--- config.mk ---
export PLATFORM = asap7
export DESIGN_NAME = usb_tx_engine_flat
export DESIGN_NICKNAME = d
export VERILOG_FILES = /design/src/rtl/usb_tx_engine_if.sv /design/src/rtl/usb_tx_engine.sv /design/src/flat_wrapper.sv
export SDC_FILE = /design/constraint.sdc
export NUM_CORES = 1
export LEC_CHECK = 0
export ABC_AREA = 0
export BUFFER_PORTS_ARGS = -buffer_cell BUFx2_ASAP7_75t_R
export CELL_PAD_IN_SITES_DETAIL_PLACEMENT = 1
export CELL_PAD_IN_SITES_GLOBAL_PLACEMENT = 2
export CORE_MARGIN = 2.5
export CORE_UTILIZATION = 35
export CORNER = WC
export DETAILED_ROUTE_END_ITERATION = 6
export HOLD_SLACK_MARGIN = 3.0
export PLACE_DENSITY = 0.88
export SETUP_SLACK_MARGIN = 50.0
export SYNTH_ARGS = -nofsm -noshare
export SYNTH_HDL_FRONTEND = slang
export SYNTH_SLANG_ARGS = --single-unit
--- constraint.sdc ---
# times in ps, capacitances in fF
create_clock -name clk -period 480 [get_ports clk]
set_clock_uncertainty 15 [all_clocks]
set_input_delay 72 -clock clk [delete_from_list [all_inputs] [get_ports clk]]
set_output_delay 72 -clock clk [all_outputs]
set_load 2 [all_outputs]
--- src/rtl/usb_tx_engine_if.sv ---
// Byte handshake between a packet source and the USB transmit engine.
// The source holds tx_valid for the whole packet and presents each byte on tx_data.
// tx_ready marks the single cycle in which the engine takes that byte.
interface usb_tx_engine_if;
  logic [7:0] tx_data;
  logic       tx_valid;
  logic       tx_ready;

  modport master (output tx_data, output tx_valid, input tx_ready);
  modport slave  (input tx_data, input tx_valid, output tx_ready);
endinterface

--- src/rtl/usb_tx_engine.sv ---
// USB low-level packet transmitter.
// Sends SYNC, then bit-stuffed and NRZI-encoded data bytes (LSB first), then an EOP.
// The EOP is SE0 followed by J. All line outputs are registered.
module usb_tx_engine #(
  parameter int CLKS_PER_BIT = 4,
  parameter int SYNC_BITS    = 8,
  parameter int STUFF_LIMIT  = 6,
  parameter int EOP_SE0_BITS = 2
) (
  input  logic           clk,
  input  logic           nRST,
  usb_tx_engine_if.slave tx_if,
  output logic           d_plus_out,
  output logic           d_minus_out,
  output logic           tx_1_rx_0
);

  localparam int CNT_W     = $clog2(CLKS_PER_BIT);
  localparam int IDX_MAX_A = (SYNC_BITS > 8) ? SYNC_BITS : 8;
  localparam int IDX_MAX   = (EOP_SE0_BITS > IDX_MAX_A) ? EOP_SE0_BITS : IDX_MAX_A;
  localparam int IDX_W     = $clog2(IDX_MAX);
  localparam int ONES_W    = $clog2(STUFF_LIMIT + 1);

  localparam logic [CNT_W-1:0]  CNT_LAST   = CNT_W'(CLKS_PER_BIT - 1);
  localparam logic [IDX_W-1:0]  SYNC_LAST  = IDX_W'(SYNC_BITS - 1);
  localparam logic [IDX_W-1:0]  EOP_LAST   = IDX_W'(EOP_SE0_BITS - 1);
  localparam logic [IDX_W-1:0]  BYTE_LAST  = IDX_W'(7);
  localparam logic [ONES_W-1:0] ONES_LIMIT = ONES_W'(STUFF_LIMIT);

  typedef enum logic [2:0] {IDLE, SYNC, DATA, STUFF, EOP_SE0, EOP_J} state_t;

  state_t            state_q, state_d;
  logic [CNT_W-1:0]  cnt_q, cnt_d;      // position inside the current bit period
  logic [IDX_W-1:0]  idx_q, idx_d;      // bit index inside SYNC, byte or SE0 run
  logic [7:0]        shift_q, shift_d;  // byte being sent, current bit in [0]
  logic [ONES_W-1:0] ones_q, ones_d;    // consecutive 1s already on the line
  logic              lvl_q, lvl_d;      // NRZI level, 1 = J
  logic              dp_q, dp_d;
  logic              dm_q, dm_d;
  logic              txen_q, txen_d;
  logic              bnd_q, bnd_d;      // pending stuff bit closes a field

  logic              strobe;
  logic              cur_bit;
  logic [ONES_W-1:0] ones_next;
  logic              field_end;
  logic              send_bit;
  logic              next_bit;
  logic              ready_c;

  // Next-state logic: every decision is taken on the last clock of a bit period.
  always_comb begin
    state_d   = state_q;
    cnt_d     = cnt_q;
    idx_d     = idx_q;
    shift_d   = shift_q;
    ones_d    = ones_q;
    lvl_d     = lvl_q;
    dp_d      = dp_q;
    dm_d      = dm_q;
    txen_d    = txen_q;
    bnd_d     = bnd_q;
    field_end = 1'b0;
    send_bit  = 1'b0;
    next_bit  = 1'b0;
    ready_c   = 1'b0;

    strobe = (state_q != IDLE) && (cnt_q == CNT_LAST);
    if (state_q != IDLE) begin
      cnt_d = strobe ? '0 : cnt_q + 1'b1;
    end

    // Bit currently on the line and the run length once it completes.
    case (state_q)
      SYNC:    cur_bit = (idx_q == SYNC_LAST);
      DATA:    cur_bit = shift_q[0];
      default: cur_bit = 1'b0;
    endcase
    if (cur_bit) begin
      ones_next = (ones_q == ONES_LIMIT) ? ones_q : ones_q + 1'b1;
    end else begin
      ones_next = '0;
    end

    case (state_q)
      IDLE: begin
        dp_d   = 1'b1;
        dm_d   = 1'b0;
        lvl_d  = 1'b1;
        txen_d = 1'b0;
        cnt_d  = '0;
        idx_d  = '0;
        ones_d = '0;
        bnd_d  = 1'b0;
        if (tx_if.tx_valid) begin
          state_d  = SYNC;
          txen_d   = 1'b1;
          send_bit = 1'b1;
          next_bit = (SYNC_LAST == '0);
        end
      end
      SYNC: begin
        if (strobe) begin
          ones_d = ones_next;
          if (idx_q == SYNC_LAST) begin
            if (ones_next == ONES_LIMIT) begin
              state_d  = STUFF;
              bnd_d    = 1'b1;
              send_bit = 1'b1;
            end else begin
              field_end = 1'b1;
            end
          end else begin
            idx_d    = idx_q + 1'b1;
            send_bit = 1'b1;
            next_bit = ((idx_q + 1'b1) == SYNC_LAST);
          end
        end
      end
      DATA: begin
        if (strobe) begin
          ones_d  = ones_next;
          shift_d = {1'b0, shift_q[7:1]};
          if (ones_next == ONES_LIMIT) begin
            state_d  = STUFF;
            bnd_d    = (idx_q == BYTE_LAST);
            idx_d    = idx_q + 1'b1;
            send_bit = 1'b1;
          end else if (idx_q == BYTE_LAST) begin
            field_end = 1'b1;
          end else begin
            idx_d    = idx_q + 1'b1;
            send_bit = 1'b1;
            next_bit = shift_q[1];
          end
        end
      end
      STUFF: begin
        if (strobe) begin
          ones_d = '0;
          if (bnd_q) begin
            field_end = 1'b1;
          end else begin
            state_d  = DATA;
            send_bit = 1'b1;
            next_bit = shift_q[0];
          end
        end
      end
      EOP_SE0: begin
        if (strobe) begin
          if (idx_q == EOP_LAST) begin
            state_d = EOP_J;
            dp_d    = 1'b1;
            dm_d    = 1'b0;
            lvl_d   = 1'b1;
          end else begin
            idx_d = idx_q + 1'b1;
          end
        end
      end
      EOP_J: begin
        if (strobe) begin
          state_d = IDLE;
          txen_d  = 1'b0;
        end
      end
      default: state_d = IDLE;
    endcase

    // End of SYNC or of a byte: take the next byte, or close the packet.
    if (field_end) begin
      bnd_d = 1'b0;
      idx_d = '0;
      if (tx_if.tx_valid) begin
        ready_c  = 1'b1;
        shift_d  = tx_if.tx_data;
        state_d  = DATA;
        send_bit = 1'b1;
        next_bit = tx_if.tx_data[0];
      end else begin
        state_d = EOP_SE0;
        dp_d    = 1'b0;
        dm_d    = 1'b0;
      end
    end

    // NRZI: a 0 toggles the line, a 1 holds it.
    if (send_bit) begin
      lvl_d = next_bit ? lvl_q : ~lvl_q;
      dp_d  = lvl_d;
      dm_d  = ~lvl_d;
    end
  end

  // State and output registers with synchronous active-low reset to idle J.
  always_ff @(posedge clk) begin
    if (!nRST) begin
      state_q <= IDLE;
      cnt_q   <= '0;
      idx_q   <= '0;
      shift_q <= '0;
      ones_q  <= '0;
      lvl_q   <= 1'b1;
      dp_q    <= 1'b1;
      dm_q    <= 1'b0;
      txen_q  <= 1'b0;
      bnd_q   <= 1'b0;
    end else begin
      state_q <= state_d;
      cnt_q   <= cnt_d;
      idx_q   <= idx_d;
      shift_q <= shift_d;
      ones_q  <= ones_d;
      lvl_q   <= lvl_d;
      dp_q    <= dp_d;
      dm_q    <= dm_d;
      txen_q  <= txen_d;
      bnd_q   <= bnd_d;
    end
  end

  // tx_ready qualifies the source's tx_valid in the same cycle, so it stays combinational.
  assign tx_if.tx_ready = ready_c & nRST;
  assign d_plus_out     = dp_q;
  assign d_minus_out    = dm_q;
  assign tx_1_rx_0      = txen_q;

endmodule

--- src/flat_wrapper.sv ---
// flat-port wrapper written by rule: the top's interface ports become plain ports
module usb_tx_engine_flat 
#(
  parameter int CLKS_PER_BIT = 4,
  parameter int SYNC_BITS    = 8,
  parameter int STUFF_LIMIT  = 6,
  parameter int EOP_SE0_BITS = 2
)
  (clk, nRST, d_plus_out, d_minus_out, tx_1_rx_0, tx_if_tx_data, tx_if_tx_valid, tx_if_tx_ready);
  usb_tx_engine_if tx_if_i ();
  input  logic clk;
  input  logic nRST;
  output logic d_plus_out;
  output logic d_minus_out;
  output logic tx_1_rx_0;
  input wire logic [$bits(tx_if_i.tx_data)-1:0] tx_if_tx_data;
  input wire logic [$bits(tx_if_i.tx_valid)-1:0] tx_if_tx_valid;
  output wire logic [$bits(tx_if_i.tx_ready)-1:0] tx_if_tx_ready;
  assign tx_if_i.tx_data = tx_if_tx_data;
  assign tx_if_i.tx_valid = tx_if_tx_valid;
  assign tx_if_tx_ready = tx_if_i.tx_ready;
  usb_tx_engine #(.CLKS_PER_BIT(CLKS_PER_BIT), .SYNC_BITS(SYNC_BITS), .STUFF_LIMIT(STUFF_LIMIT), .EOP_SE0_BITS(EOP_SE0_BITS)) u_core (.clk(clk), .nRST(nRST), .tx_if(tx_if_i), .d_plus_out(d_plus_out), .d_minus_out(d_minus_out), .tx_1_rx_0(tx_1_rx_0));
endmodule
==> results of run 1 <==
synthesized netlist by cell type (all sizes together), types with 3 or more instances:
cell type	count
OA21	19
INV	19
AO21	20
AND3	14
AND2	16
OR3	7
NOR2	10
OR2	5
OR4	3
NAND2	10
BUF	18
DFFHQN	24
OA211	14
AOI21	6
AND4	11
AOI211	4
layer usage:
layer	vias to the layer above	global-route usage	routed length, um
M1	862	-	-
M2	1158	0.0915	245
M3	87	0.0848	315
M4	13	0.00700	41
M5	0	0.0152	22
M6	0	0	0
M7	-	0	0
timing repair:
action	in CTS	in global routing
hold buffers	0	0
pin swaps	13	6
setup endpoints to repair	18	22
resized for setup	20	5
setup buffers	19	7
power breakdown:
| group | internal (mW) | leakage, nW | switching (mW) |
|---|---|---|---|
| registers | 0.0609 | 63.8 | 0.00578 |
| clock network | 0.00587 | 3.89 | 0.0159 |
| logic | 0.0745 | 388 | 0.0704 |
| total | 0.141 | 456 | 0.0921 |
worst register-to-register path: cells and delay by family, from the launching register on:
kind,cells,stage delay [ps]
and+or+nand+nor,3,144
DFF,1,109
AOI/OAI and AO/OA,4,170
buffers and inverters,2,75
kinds of logic (layout without fill, tap and decap cells):
logic type	count (synthesis)	after routing
xor+xnor	2	2
simple gates	81	81
flops	24	24
compound gates	69	69
buf+inv	37	91
how the worst max path moves through the flow:
stage | endpoint | cells after the start | slack, ps
floorplan | u_core.state_q[1] | 8 | -41
global placement | u_core.state_q[1] | 7 | 1
detailed placement | u_core.state_q[1] | 7 | -6
CTS | tx_if_tx_ready | 6 | -35
global route | u_core.state_q[0] | 9 | -57
finish | u_core.state_q[0] | 9 | -44
final cells by class:
type                       count  area (um^2)  area share
timing repair buffer          68         5.82       0.184
clock inverter                 1       0.0729     0.00231
clock buffer                   3        0.219     0.00693
sequential                    24         7.00       0.222
multi-input combinational    152         15.8       0.502
inverter                      19        0.860      0.0273
tap                           60         1.75      0.0555
state kept, by name (all words and copies together), names as in the netlist:
| signal | cells |
|---|---|
| u_core.d_minus_out | 1 |
| u_core.shift_q | 8 |
| u_core.idx_q | 3 |
| u_core.ones_q | 3 |
| u_core.bnd_q | 1 |
| u_core.state_q | 3 |
| u_core.tx_1_rx_0 | 1 |
| u_core.cnt_q | 2 |
| u_core.lvl_q | 1 |
| u_core.d_plus_out | 1 |
cells in the final DEF (no fill, tap or decap), types with 10 or more instances in the layout:
master and instances:
AND3x1 14, OA211x2 14, BUFx2 48, AND2x2 15, AO21x1 19, OA21x2 19, DFFHQNx1 24, BUFx3 14
NOR2x1 10, INVx1 17
stage by stage:
stage / setup TNS, ps / hold WS (ps) / worst slack (ps) / cells / util
after floorplan: -70.0 / 82.4 / -41.2 / 213 / -
after global placement: 0 / 87.4 / 1.04 / 297 / 0.419
after detailed placement: -6.30 / 88.2 / -6.30 / 297 / 0.419
after CTS: -203 / 28.7 / -35.0 / 320 / 0.453
after global routing: -424 / 23.5 / -57.2 / 327 / 0.462
final: -331 / 28.6 / -43.6 / 327 / 0.462
==> summary.md, run 1 <==
| Metric | Value |
|---|---|
| Status | `complete, but fails checks` |
| Failing checks | `negative setup slack` |
| Slowest CP cell | `DFFHQNx1` |
| Final setup viols | `13` |
| FMAX | `1.91 GHz` |
| Synth Net Count | `224` |
| Startpoint types | `register` |
| Asr flop ratio synth | `0` |
| Via count | `2,120` |
| First-pass GRT wire length | `988 um` |
| Area contributors post-synth | `DFFHQNx1 (28%), OA21x2 (7.7%), AO21x1 (6.6%)` |
| Reg2reg start | `u_core.idx_q[2]` |
| Leakage | `~460 nW` |
| Synthesized cell area | `~25 um^2` |
| R2R depth | `9` |
| H-tree levels | `1` |
| Largest net degree at the start of global routing | `23` |
| Worst Slack Setup Final | `-43.6 ps` |
| CP Max Fanout | `5` |
| Core footprint | `slightly below 70 um^2` |
| Ports | `15` |
| Post-synthesis sequential area ratio | `0.277` |
| Worst Setup SP | `u_core.idx_q[2]` |
| # fillers | `496` |
| Synthesized instance count | `between 200 and 250` |
| Post-layout min period | `524 ps` |
| Row Count | `30` |
| Mapped Avg Cell Area | `0.118 um^2` |
| GR Overflow Total | `0` |
| Post-route ant nets | `0` |
| Number of global-route vias before repair | `2,030` |
| Via-to-Cell Ratio | `6.48` |
| CTS Sinks | `24` |
| # diodes | `0` |
| Synth area leader | `DFFHQNx1` |
| CTS max path bufs | `2` |
| Complex-gate fraction of the synthesized area | `0.301` |
| Worst-Skew Late Latency | `79 ps` |
| Routed WL | `624 um` |
| Largest family of logic cells by synthesized area | `simple AND/OR/NAND/NOR gates` |
| Port-buffer cells | `14` |
| Hold path cells | `3` |
| DP Area | `28.6 um^2` |
| Routability Congestion | `0.568` |
| Max Cap Viol | `0` |
| Ys Warns | `1` |
| RSZ-0062 raised after global routing | `yes` |
| Critical Path RT | `532 ps` |
| GRT Util Overall | `0.0412` |
| Final period util | `1.09` |
| CTS Root Cell | `BUFx2` |
| CTS tree | `built` |
| Min-delay src | `tx_if_tx_data[5]` |
| Die width | `13.5 um` |
| PwrDens | `7420 mW/mm^2` |
| Critical Path, Cell by Cell | `OR3x1 -> BUFx3 -> OR4x1 -> AO21x1 -> OA211x2 -> AOI211x1 -> BUFx3 -> AO21x1 -> OR3x2` |
| Peak VDD IR | `1.57 mV` |
| Reg clk slew, reported paths | `73 ps` |
| Cts bufs inserted | `3` |
| Worst relative slew slack | `0.610` |
| Power, Total | `between 0.2 and 0.25 mW` |
| Top FF cell, synth | `DFFHQNx1` |
| Die height | `between 10 and 15 um` |
| Full die area | `182 um^2` |
| CP Class | `register to register` |
| CP Buf/Inv Count | `2` |
| Proportion of layout cells with a drive suffix above 1 | `0.521` |
| Yosys cell types | `36` |
| Initial core utilization | `0.370` |
| Post-synthesis adder-cell area fraction | `0` |
| Hold endpoint | `u_core.shift_q[5]` |
| Hold Vio Cnt, Final | `0` |
| Syn-to-layout area delta | `25.0%` |
| Worst-margin pin slew | `125 ps` |
| DRT Pass-1 Iters | `4` |
| Post-route design area | `around 32 um^2` |
| Drt initial violations | `62` |
| Slew Viols, Final | `0` |
| DRC | `0` |
| Hold Path Class | `input port to register` |
| Synth top area share | `0.277` |
| XOR/XNOR Fraction of Synth Area | `0.0127` |
| Reg-to-reg setup timing slack | `-44 ps` |
| Crit path DAT | `575 ps` |
| Final HPWL DP | `between 400 and 500 um` |
| Crit path capture type | `register` |
| CP peak stage delay | `approximately 110 ps` |
| Final nets | `279` |
| CP top delay family | `compound AO/OA/AOI/OAI gates` |
| R2R Path End | `u_core.state_q[0]` |
| Flops & latches, synth | `24` |
| Avg WL per Cell | `1.91 um` |
| Post-synthesis simple-gate area fraction | `0.302` |
No activity file was read; power rests on OpenSTA's default activity.
==> run 2, diff against run 1 <==
--- a/config.mk
+++ b/config.mk
@@ -13,6 +13,7 @@
 export CORE_UTILIZATION = 35
 export CORNER = WC
 export DETAILED_ROUTE_END_ITERATION = 6
+export GPL_TIMING_DRIVEN = 0
 export HOLD_SLACK_MARGIN = 3.0
 export PLACE_DENSITY = 0.88
 export SETUP_SLACK_MARGIN = 50.0
==> run 2 against run 1 <==
- the flow still finishes with violations (negative setup slack)
- sequential share of layout area down 0.26 points
- power is 4.3% lower
- utilization is 0.56 points higher
- non-clock buffer count fell by 5
- combinational power down 6%
- worst hold slack better by 2.4 ps
- flip-flop and latch count did not move
- critical path depth fell by 1
- largest power group unchanged
==> summary.md, run 2 (same netlist as run 1, synthesis figures left out) <==
| Metric | Value |
|---|---|
| DRT Pass-1 Iters | `4 (unchanged)` |
| Hold slack final | `31.0 ps (was 28.6 ps)` |
| Most frequent cells in the layout | `BUFx2 (37), DFFHQNx1 (24), AO21x1 (19), OA21x2 (19), INVx1 (18) (was BUFx2 (48), DFFHQNx1 (24), AO21x1 (19), OA21x2 (19), INVx1 (17))` |
| Port-buffer cells | `13 (was 14)` |
| Largest net degree at the start of global routing | `15 (was 23)` |
| Initial core utilization | `0.370 (unchanged)` |
| Critical Path RT | `393 ps (was 532 ps)` |
| Final nets | `274 (was 279)` |
| Critical path endpoint | `tx_if_tx_ready (was u_core.state_q[0])` |
| CTS tree | `built (unchanged)` |
| FF/Latch Area | `7.00 um^2 (unchanged)` |
| Via count | `2,107 (was 2,120)` |
| Area of the multi-input gates | `16.1 um^2 (was 15.8 um^2)` |
| Reg2reg start | `u_core.idx_q[2] (unchanged)` |
| GR Overflow Total | `0 (unchanged)` |
| Proportion of layout cells with a drive suffix above 1 | `0.511 (was 0.521)` |
| First-pass GRT wire length | `966 um (was 988 um)` |
| Final HPWL DP | `424 um (was 441 um)` |
| Most frequent CP cell | `BUFx6f` |
| Reg clk slew, reported paths | `70 ps (was 73 ps)` |
| Avg WL per Cell | `1.88 um (was 1.91 um)` |
| CTS max path bufs | `2 (unchanged)` |
| CP peak stage delay | `93 ps (was 109 ps)` |
| R2R depth | `12 (was 9)` |
| Worst-Skew Late Latency | `76 ps (was 79 ps)` |
| Status | `complete, but fails checks (unchanged)` |
| Routing usage on M2 | `0.0928 (was 0.0915)` |
| Peak VDD IR | `1.61 mV (was 1.57 mV)` |
| Reg-to-reg setup timing slack | `-61 ps (was -44 ps)` |
| Hold Vio Cnt, Final | `0 (unchanged)` |
| Leading cell type in the layout, fill and taps excluded | `BUFx2 (unchanged)` |
| Ports | `15 (unchanged)` |
| Final period util | `1.13 (was 1.09)` |
| Routability Congestion | `0.556 (was 0.568)` |
| Die height | `13.5 um (unchanged)` |
| Hold Path Class | `input port to register (unchanged)` |
| Leakage | `477 nW (was 456 nW)` |
| CTS Root Cell | `BUFx2 (unchanged)` |
| Post-route insts no fill | `322 (was 327)` |
| Startpoint types | `register (unchanged)` |
| GRT Util Overall | `0.0404 (was 0.0412)` |
| PwrDens | `7010 mW/mm^2 (was 7420 mW/mm^2)` |
| Worst Slack Setup Final | `-63.7 ps (was -43.6 ps)` |
| CP Class | `register to output pin (was register to register)` |
| Max Cap Viol | `0 (unchanged)` |
| Drt initial violations | `60 (was 62)` |
| Final setup viols | `19 (was 13)` |
| Top reg by flops | `u_core.shift_q (unchanged)` |
| RSZ-0062 raised after global routing | `yes (unchanged)` |
| Cts bufs inserted | `3 (unchanged)` |
| Full die area | `182 um^2 (unchanged)` |
| Failing checks | `negative setup slack (unchanged)` |
| Post-layout min period | `544 ps (was 524 ps)` |
| DRC | `0 (unchanged)` |
| Worst Setup SP | `u_core.idx_q[2] (unchanged)` |
| Routed WL | `605 um (was 624 um)` |
| Largest register FFs | `8 (unchanged)` |
| Crit path DAT | `457 ps (was 575 ps)` |
| Crit path capture type | `output pin (was register)` |
| FMAX | `1.84 GHz (was 1.91 GHz)` |
| Slowest CP cell | `DFFHQNx1 (unchanged)` |
| CTS Sinks | `24 (unchanged)` |
| Syn-to-layout area delta | `26.5% (was 25.0%)` |
| R2R Path End | `u_core.d_minus_out (was u_core.state_q[0])` |
| Die width | `13.5 um (unchanged)` |
| Post-route ant nets | `0 (unchanged)` |
| H-tree levels | `1 (unchanged)` |
| CP Max Fanout | `4 (was 5)` |
| Placed Instances | `286 (was 297)` |
| Critical Path, Cell by Cell | `BUFx6f -> NOR3x2 -> AND4x1 -> AO221x2 -> AOI211x1 -> BUFx3 -> AND2x4 -> BUFx6f (was OR3x1 -> BUFx3 -> OR4x1 -> AO21x1 -> OA211x2 -> AOI211x1 -> BUFx3 -> AO21x1 -> OR3x2)` |
| Worst relative slew slack | `0.724 (was 0.610)` |
| Worst-margin pin slew | `88.2 ps (was 125 ps)` |
| Most Crowded Layer GR | `M2 (unchanged)` |
| GRT M4 Usage | `0.00612 (was 0.00700)` |
| Number of global-route vias before repair | `1,994 (was 2,030)` |
| Core footprint | `68.2 um^2 (unchanged)` |
| Hold buffers post-CTS | `0 (unchanged)` |
| M3 usage | `0.0821 (was 0.0848)` |
| Row Count | `30 (unchanged)` |
| Via-to-Cell Ratio | `6.54 (was 6.48)` |
| Slew Viols, Final | `0 (unchanged)` |
| # fillers | `479 (was 496)` |
| # diodes | `0 (unchanged)` |
[run 2: cell count changes in the layout (fill, tap and decap cells not counted), sizes merged]
cell / change
BUF: -5
[run 2: repair_timing]
item / in CTS / in global routing
gates cloned: 0 / 0
resized for setup: 27 / 2
pin swaps: 15 / 4
setup endpoints to repair: 20 / 22
setup buffers: 28 / 4
[run 2: worst min path at each step]
| stage | from | end | depth (start not counted) |
|---|---|---|---|
| floorplan | u_core.cnt_q[0] | u_core.cnt_q[0] | 1 |
| global placement | u_core.cnt_q[0] | u_core.cnt_q[0] | 1 |
| detailed placement | u_core.cnt_q[0] | u_core.cnt_q[0] | 1 |
| CTS | tx_if_tx_data[5] | u_core.shift_q[5] | 3 |
| global route | tx_if_tx_data[2] | u_core.shift_q[2] | 3 |
| finish | tx_if_tx_data[4] | u_core.shift_q[4] | 3 |
[run 2: layout make-up]
type / count / share of cell area
sequential: 24 / 0.219
buffer: 18 / 0.0612
tap: 60 / 0.0548
multi-input combinational: 152 / 0.506
clock buffer: 3 / 0.00685
clock inverter: 1 / 0.00228
inverter: 19 / 0.0270
timing repair buffer: 45 / 0.123
[run 2: where the power goes]
part / total (mW) / switching, mW / internal [mW]
Clock: 0.0209 / 0.0150 / 0.00585
Sequential: 0.0668 / 0.00589 / 0.0609
Combinational: 0.136 / 0.0669 / 0.0688
Total: 0.224 / 0.0878 / 0.136
[run 2: critical path: cells and delay by family, from the launching register on]
| family | cells | cell delay (ps) |
|---|---|---|
| flops | 1 | 93 |
| simple gates | 3 | 102 |
| compound gates | 2 | 84 |
| buf+inv | 3 | 101 |
[run 2: stage by stage]
stage / TNS (ps) / area [um^2] / utilization / total power [mW] / setup slack [ps]
after floorplan: -70.0 / 25.4 / - / 0.174 / -41.2
after global placement: -466 / 28.1 / 0.412 / 0.189 / -71.5
after detailed placement: -439 / 28.1 / 0.412 / 0.190 / -71.4
after CTS: -620 / 31.5 / 0.462 / 0.223 / -63.5
after global routing: -990 / 31.9 / 0.468 / 0.232 / -78.2
final: -772 / 31.9 / 0.468 / 0.224 / -63.7
[run 2: per-layer routing]
metal | routed length, um | share of wire
M2 | 255 | 0.42
M6 | 0 | 0
M3 | 300 | 0.50
M5 | 17 | 0.028
M7 | 0 | 0
M4 | 31 | 0.051
==> run 3, diff against run 2 <==
--- a/config.mk
+++ b/config.mk
@@ -7,15 +7,17 @@
 export LEC_CHECK = 0
 export ABC_AREA = 0
 export BUFFER_PORTS_ARGS = -buffer_cell BUFx2_ASAP7_75t_R
+export CAP_MARGIN = 15
 export CELL_PAD_IN_SITES_DETAIL_PLACEMENT = 1
 export CELL_PAD_IN_SITES_GLOBAL_PLACEMENT = 2
 export CORE_MARGIN = 2.5
-export CORE_UTILIZATION = 35
+export CORE_UTILIZATION = 42
 export CORNER = WC
 export DETAILED_ROUTE_END_ITERATION = 6
+export GPL_ROUTABILITY_DRIVEN = 0
 export GPL_TIMING_DRIVEN = 0
 export HOLD_SLACK_MARGIN = 3.0
-export PLACE_DENSITY = 0.88
+export PLACE_DENSITY = 0.95
 export SETUP_SLACK_MARGIN = 50.0
 export SYNTH_ARGS = -nofsm -noshare
 export SYNTH_HDL_FRONTEND = slang
==> constraint.sdc (replaced) <==
# times in ps, capacitances in fF
create_clock -name clk -period 670 [get_ports clk]
set_clock_uncertainty 15 [all_clocks]
set_input_delay 100.5 -clock clk [delete_from_list [all_inputs] [get_ports clk]]
set_output_delay 100.5 -clock clk [all_outputs]
set_load 2 [all_outputs]
==> run 3 against run 2 <==
- the run now ends clean
- setup slack gained 130 ps
- power shrank 33%
- sequential share of layout area grew 2.6 points
- clock power shrank 27%
- worst hold slack gained 28 ps
- register-to-register slack gained 170 ps
- final area shrank 11%
- critical path type unchanged
- critical endpoint unchanged
==> summary.md, run 3 (same netlist as run 1, synthesis figures left out) <==
| Metric | Value |
|---|---|
| Die width | `12.7 um (was 13.5 um)` |
| CP peak stage delay | `94 ps (was 93 ps)` |
| CTS Sinks | `24 (unchanged)` |
| Routing usage on M2 | `0.0939 (was 0.0928)` |
| Drt initial violations | `39 (was 60)` |
| DR WL M3 | `251 um (was 300 um)` |
| Max Cap Viol | `0 (unchanged)` |
| Top reg by flops | `u_core.shift_q (unchanged)` |
| RSZ-0062 raised after global routing | `no (was yes)` |
| Setup TNS Final | `0 ps (was -772 ps)` |
| Critical Path, Cell by Cell | `BUFx6f -> NOR3x2 -> AND4x2 -> AO221x2 -> AOI211x1 -> BUFx3 -> AND2x2 -> BUFx2 (was BUFx6f -> NOR3x2 -> AND4x1 -> AO221x2 -> AOI211x1 -> BUFx3 -> AND2x4 -> BUFx6f)` |
| Hold slack final | `58.8 ps (was 31.0 ps)` |
| Hold Path Class | `input port to register (unchanged)` |
| Final nets | `247 (was 274)` |
| Most Crowded Layer GR | `M2 (unchanged)` |
| Crit path capture type | `output pin (unchanged)` |
| GRT M4 Usage | `0.00895 (was 0.00612)` |
| Slowest CP cell | `DFFHQNx1 (unchanged)` |
| Row Count | `27 (was 30)` |
| Startpoint types | `register (unchanged)` |
| Status | `completed (was complete, but fails checks)` |
| # fillers | `421 (was 479)` |
| First-pass GRT wire length | `860 um (was 966 um)` |
| DRC | `0 (unchanged)` |
| M3 usage | `0.0751 (was 0.0821)` |
| Final period util | `0.894` |
| Worst relative slew slack | `0.604 (was 0.724)` |
| CP top delay family | `simple AND/OR/NAND/NOR gates (unchanged)` |
| Full die area | `163 um^2 (was 182 um^2)` |
| H-tree levels | `1 (unchanged)` |
| # diodes | `0 (unchanged)` |
| Via count | `1,950 (was 2,107)` |
| GRT Util Overall | `0.0394 (was 0.0404)` |
| Number of global-route vias before repair | `1,748 (was 1,994)` |
| Avg WL per Cell | `1.87 um (was 1.88 um)` |
| Post-route ant nets | `0 (unchanged)` |
| Final HPWL DP | `409 um (was 424 um)` |
| CTS max path bufs | `2 (unchanged)` |
| Reg clk slew, reported paths | `71 ps (was 70 ps)` |
| Worst Slack Setup Final | `71.1 ps (was -63.7 ps)` |
| Placed Instances | `280 (was 286)` |
| GR Overflow Total | `0 (unchanged)` |
| CP Class | `register to output pin (unchanged)` |
| Fin util | `0.511 (was 0.468)` |
| Largest net degree at the start of global routing | `15 (unchanged)` |
| Syn-to-layout area delta | `13.2% (was 26.5%)` |
| Most frequent cells in the layout | `BUFx2 (27), DFFHQNx1 (24), AO21x1 (19), OA21x2 (19), INVx1 (18) (was BUFx2 (37), DFFHQNx1 (24), AO21x1 (19), OA21x2 (19), INVx1 (18))` |
| Initial core utilization | `0.451 (was 0.370)` |
| CTS tree | `built (unchanged)` |
| Worst-margin pin slew | `127 ps (was 88.2 ps)` |
| Leakage | `382 nW (was 477 nW)` |
| Peak VDD IR | `1.21 mV (was 1.61 mV)` |
| Largest register FFs | `8 (unchanged)` |
| Post-route insts no fill | `289 (was 322)` |
| DRT Pass-1 Iters | `4 (unchanged)` |
| Slew Viols, Final | `0 (unchanged)` |
| Post-route M2 wirelength | `227 um (was 255 um)` |
| PwrDens | `5230 mW/mm^2 (was 7010 mW/mm^2)` |
| Via-to-Cell Ratio | `6.75 (was 6.54)` |
| CP Buf/Inv Count | `3 (unchanged)` |
| Routed length on M4 | `47 um (was 31 um)` |
| Worst-Skew Late Latency | `77 ps (was 76 ps)` |
| Routed WL | `539 um (was 605 um)` |
| Die height | `12.7 um (was 13.5 um)` |
| Post-route design area | `28.6 um^2 (was 31.9 um^2)` |
| Cts bufs inserted | `3 (unchanged)` |
| Critical Path RT | `555 ps (was 393 ps)` |
| Crit path DAT | `483 ps (was 457 ps)` |
| Port-buffer cells | `13 (unchanged)` |
| CTS Root Cell | `BUFx2 (unchanged)` |
| FMAX | `1.67 GHz` |
| Power, Total | `0.149 mW (was 0.224 mW)` |
| CP Max Fanout | `8 (was 4)` |
| Worst slack at placement | `115 ps (was -71.4 ps)` |
| Leading cell type in the layout, fill and taps excluded | `BUFx2 (unchanged)` |
| Core footprint | `55.9 um^2 (was 68.2 um^2)` |
| Post-layout min period | `599 ps` |
| Hold Vio Cnt, Final | `0 (unchanged)` |
| DP Area | `27.7 um^2 (was 28.1 um^2)` |
| Proportion of layout cells with a drive suffix above 1 | `0.447 (was 0.511)` |
| Final setup viols | `0 (was 19)` |
| Ports | `15 (unchanged)` |
run 3: cell types whose count changed in the layout (fill, tap and decap cells not counted), moves of 2 or more:
cell,change
BUFx6f,-6
BUFx3,-12
AND2x2,+2
AND2x4,-2
BUFx2,-10
run 3: cell type report:
| cell class | count | area [um^2] | area share |
|---|---|---|---|
| Buffer | 18 | 1.88 | 0.0658 |
| Clock buffer | 3 | 0.219 | 0.00766 |
| Clock inverter | 1 | 0.0729 | 0.00255 |
| Inverter | 19 | 0.846 | 0.0296 |
| Multi-Input combinational cell | 152 | 15.7 | 0.548 |
| Sequential cell | 24 | 7.00 | 0.245 |
| Tap cell | 54 | 1.57 | 0.0551 |
| Timing Repair Buffer | 18 | 1.31 | 0.0459 |
run 3: final timing paths:
kind | from | end | slack (ps) | cells past startpoint
worst min-delay path | tx_if_tx_data[7] | u_core.shift_q[7] | 59 | 3
worst max register to register | u_core.idx_q[1] | u_core.state_q[1] | 105 | 8
worst min register to register | u_core.cnt_q[0] | u_core.cnt_q[0] | 86 | 1
worst max-delay path | u_core.idx_q[1] | tx_if_tx_ready | 71 | 8
run 3: timing repair:
item	CTS	global route
pin swaps	0	3
gates cloned	0	0
setup endpoints to repair	1	1
setup buffers	2	3
gates resized for setup	3	0
hold endpoints to repair	0	0
hold buffers	0	0
run 3: layer usage:
| metal | share of wire | vias up |
|---|---|---|
| M3 | 0.47 | 96 |
| M2 | 0.42 | 1046 |
| M5 | 0.022 | 0 |
| M4 | 0.087 | 10 |
| M7 | 0 | - |
| M6 | 0 | 0 |
| M1 | - | 798 |
run 3: where the power goes:
group          leakage, nW  switching (mW)  internal, mW  total (mW)
combinational          314          0.0443        0.0421      0.0867
clock                 3.89          0.0110       0.00419      0.0152
sequential            63.8         0.00368        0.0436      0.0474
total                  382          0.0590        0.0899       0.149
run 3: tightest hold or removal path: cells and delay by family:
kind,cells,cell delay (ps)
AOI/OAI and AO/OA,1,34
buffers and inverters,1,23
and+or+nand+nor,1,28
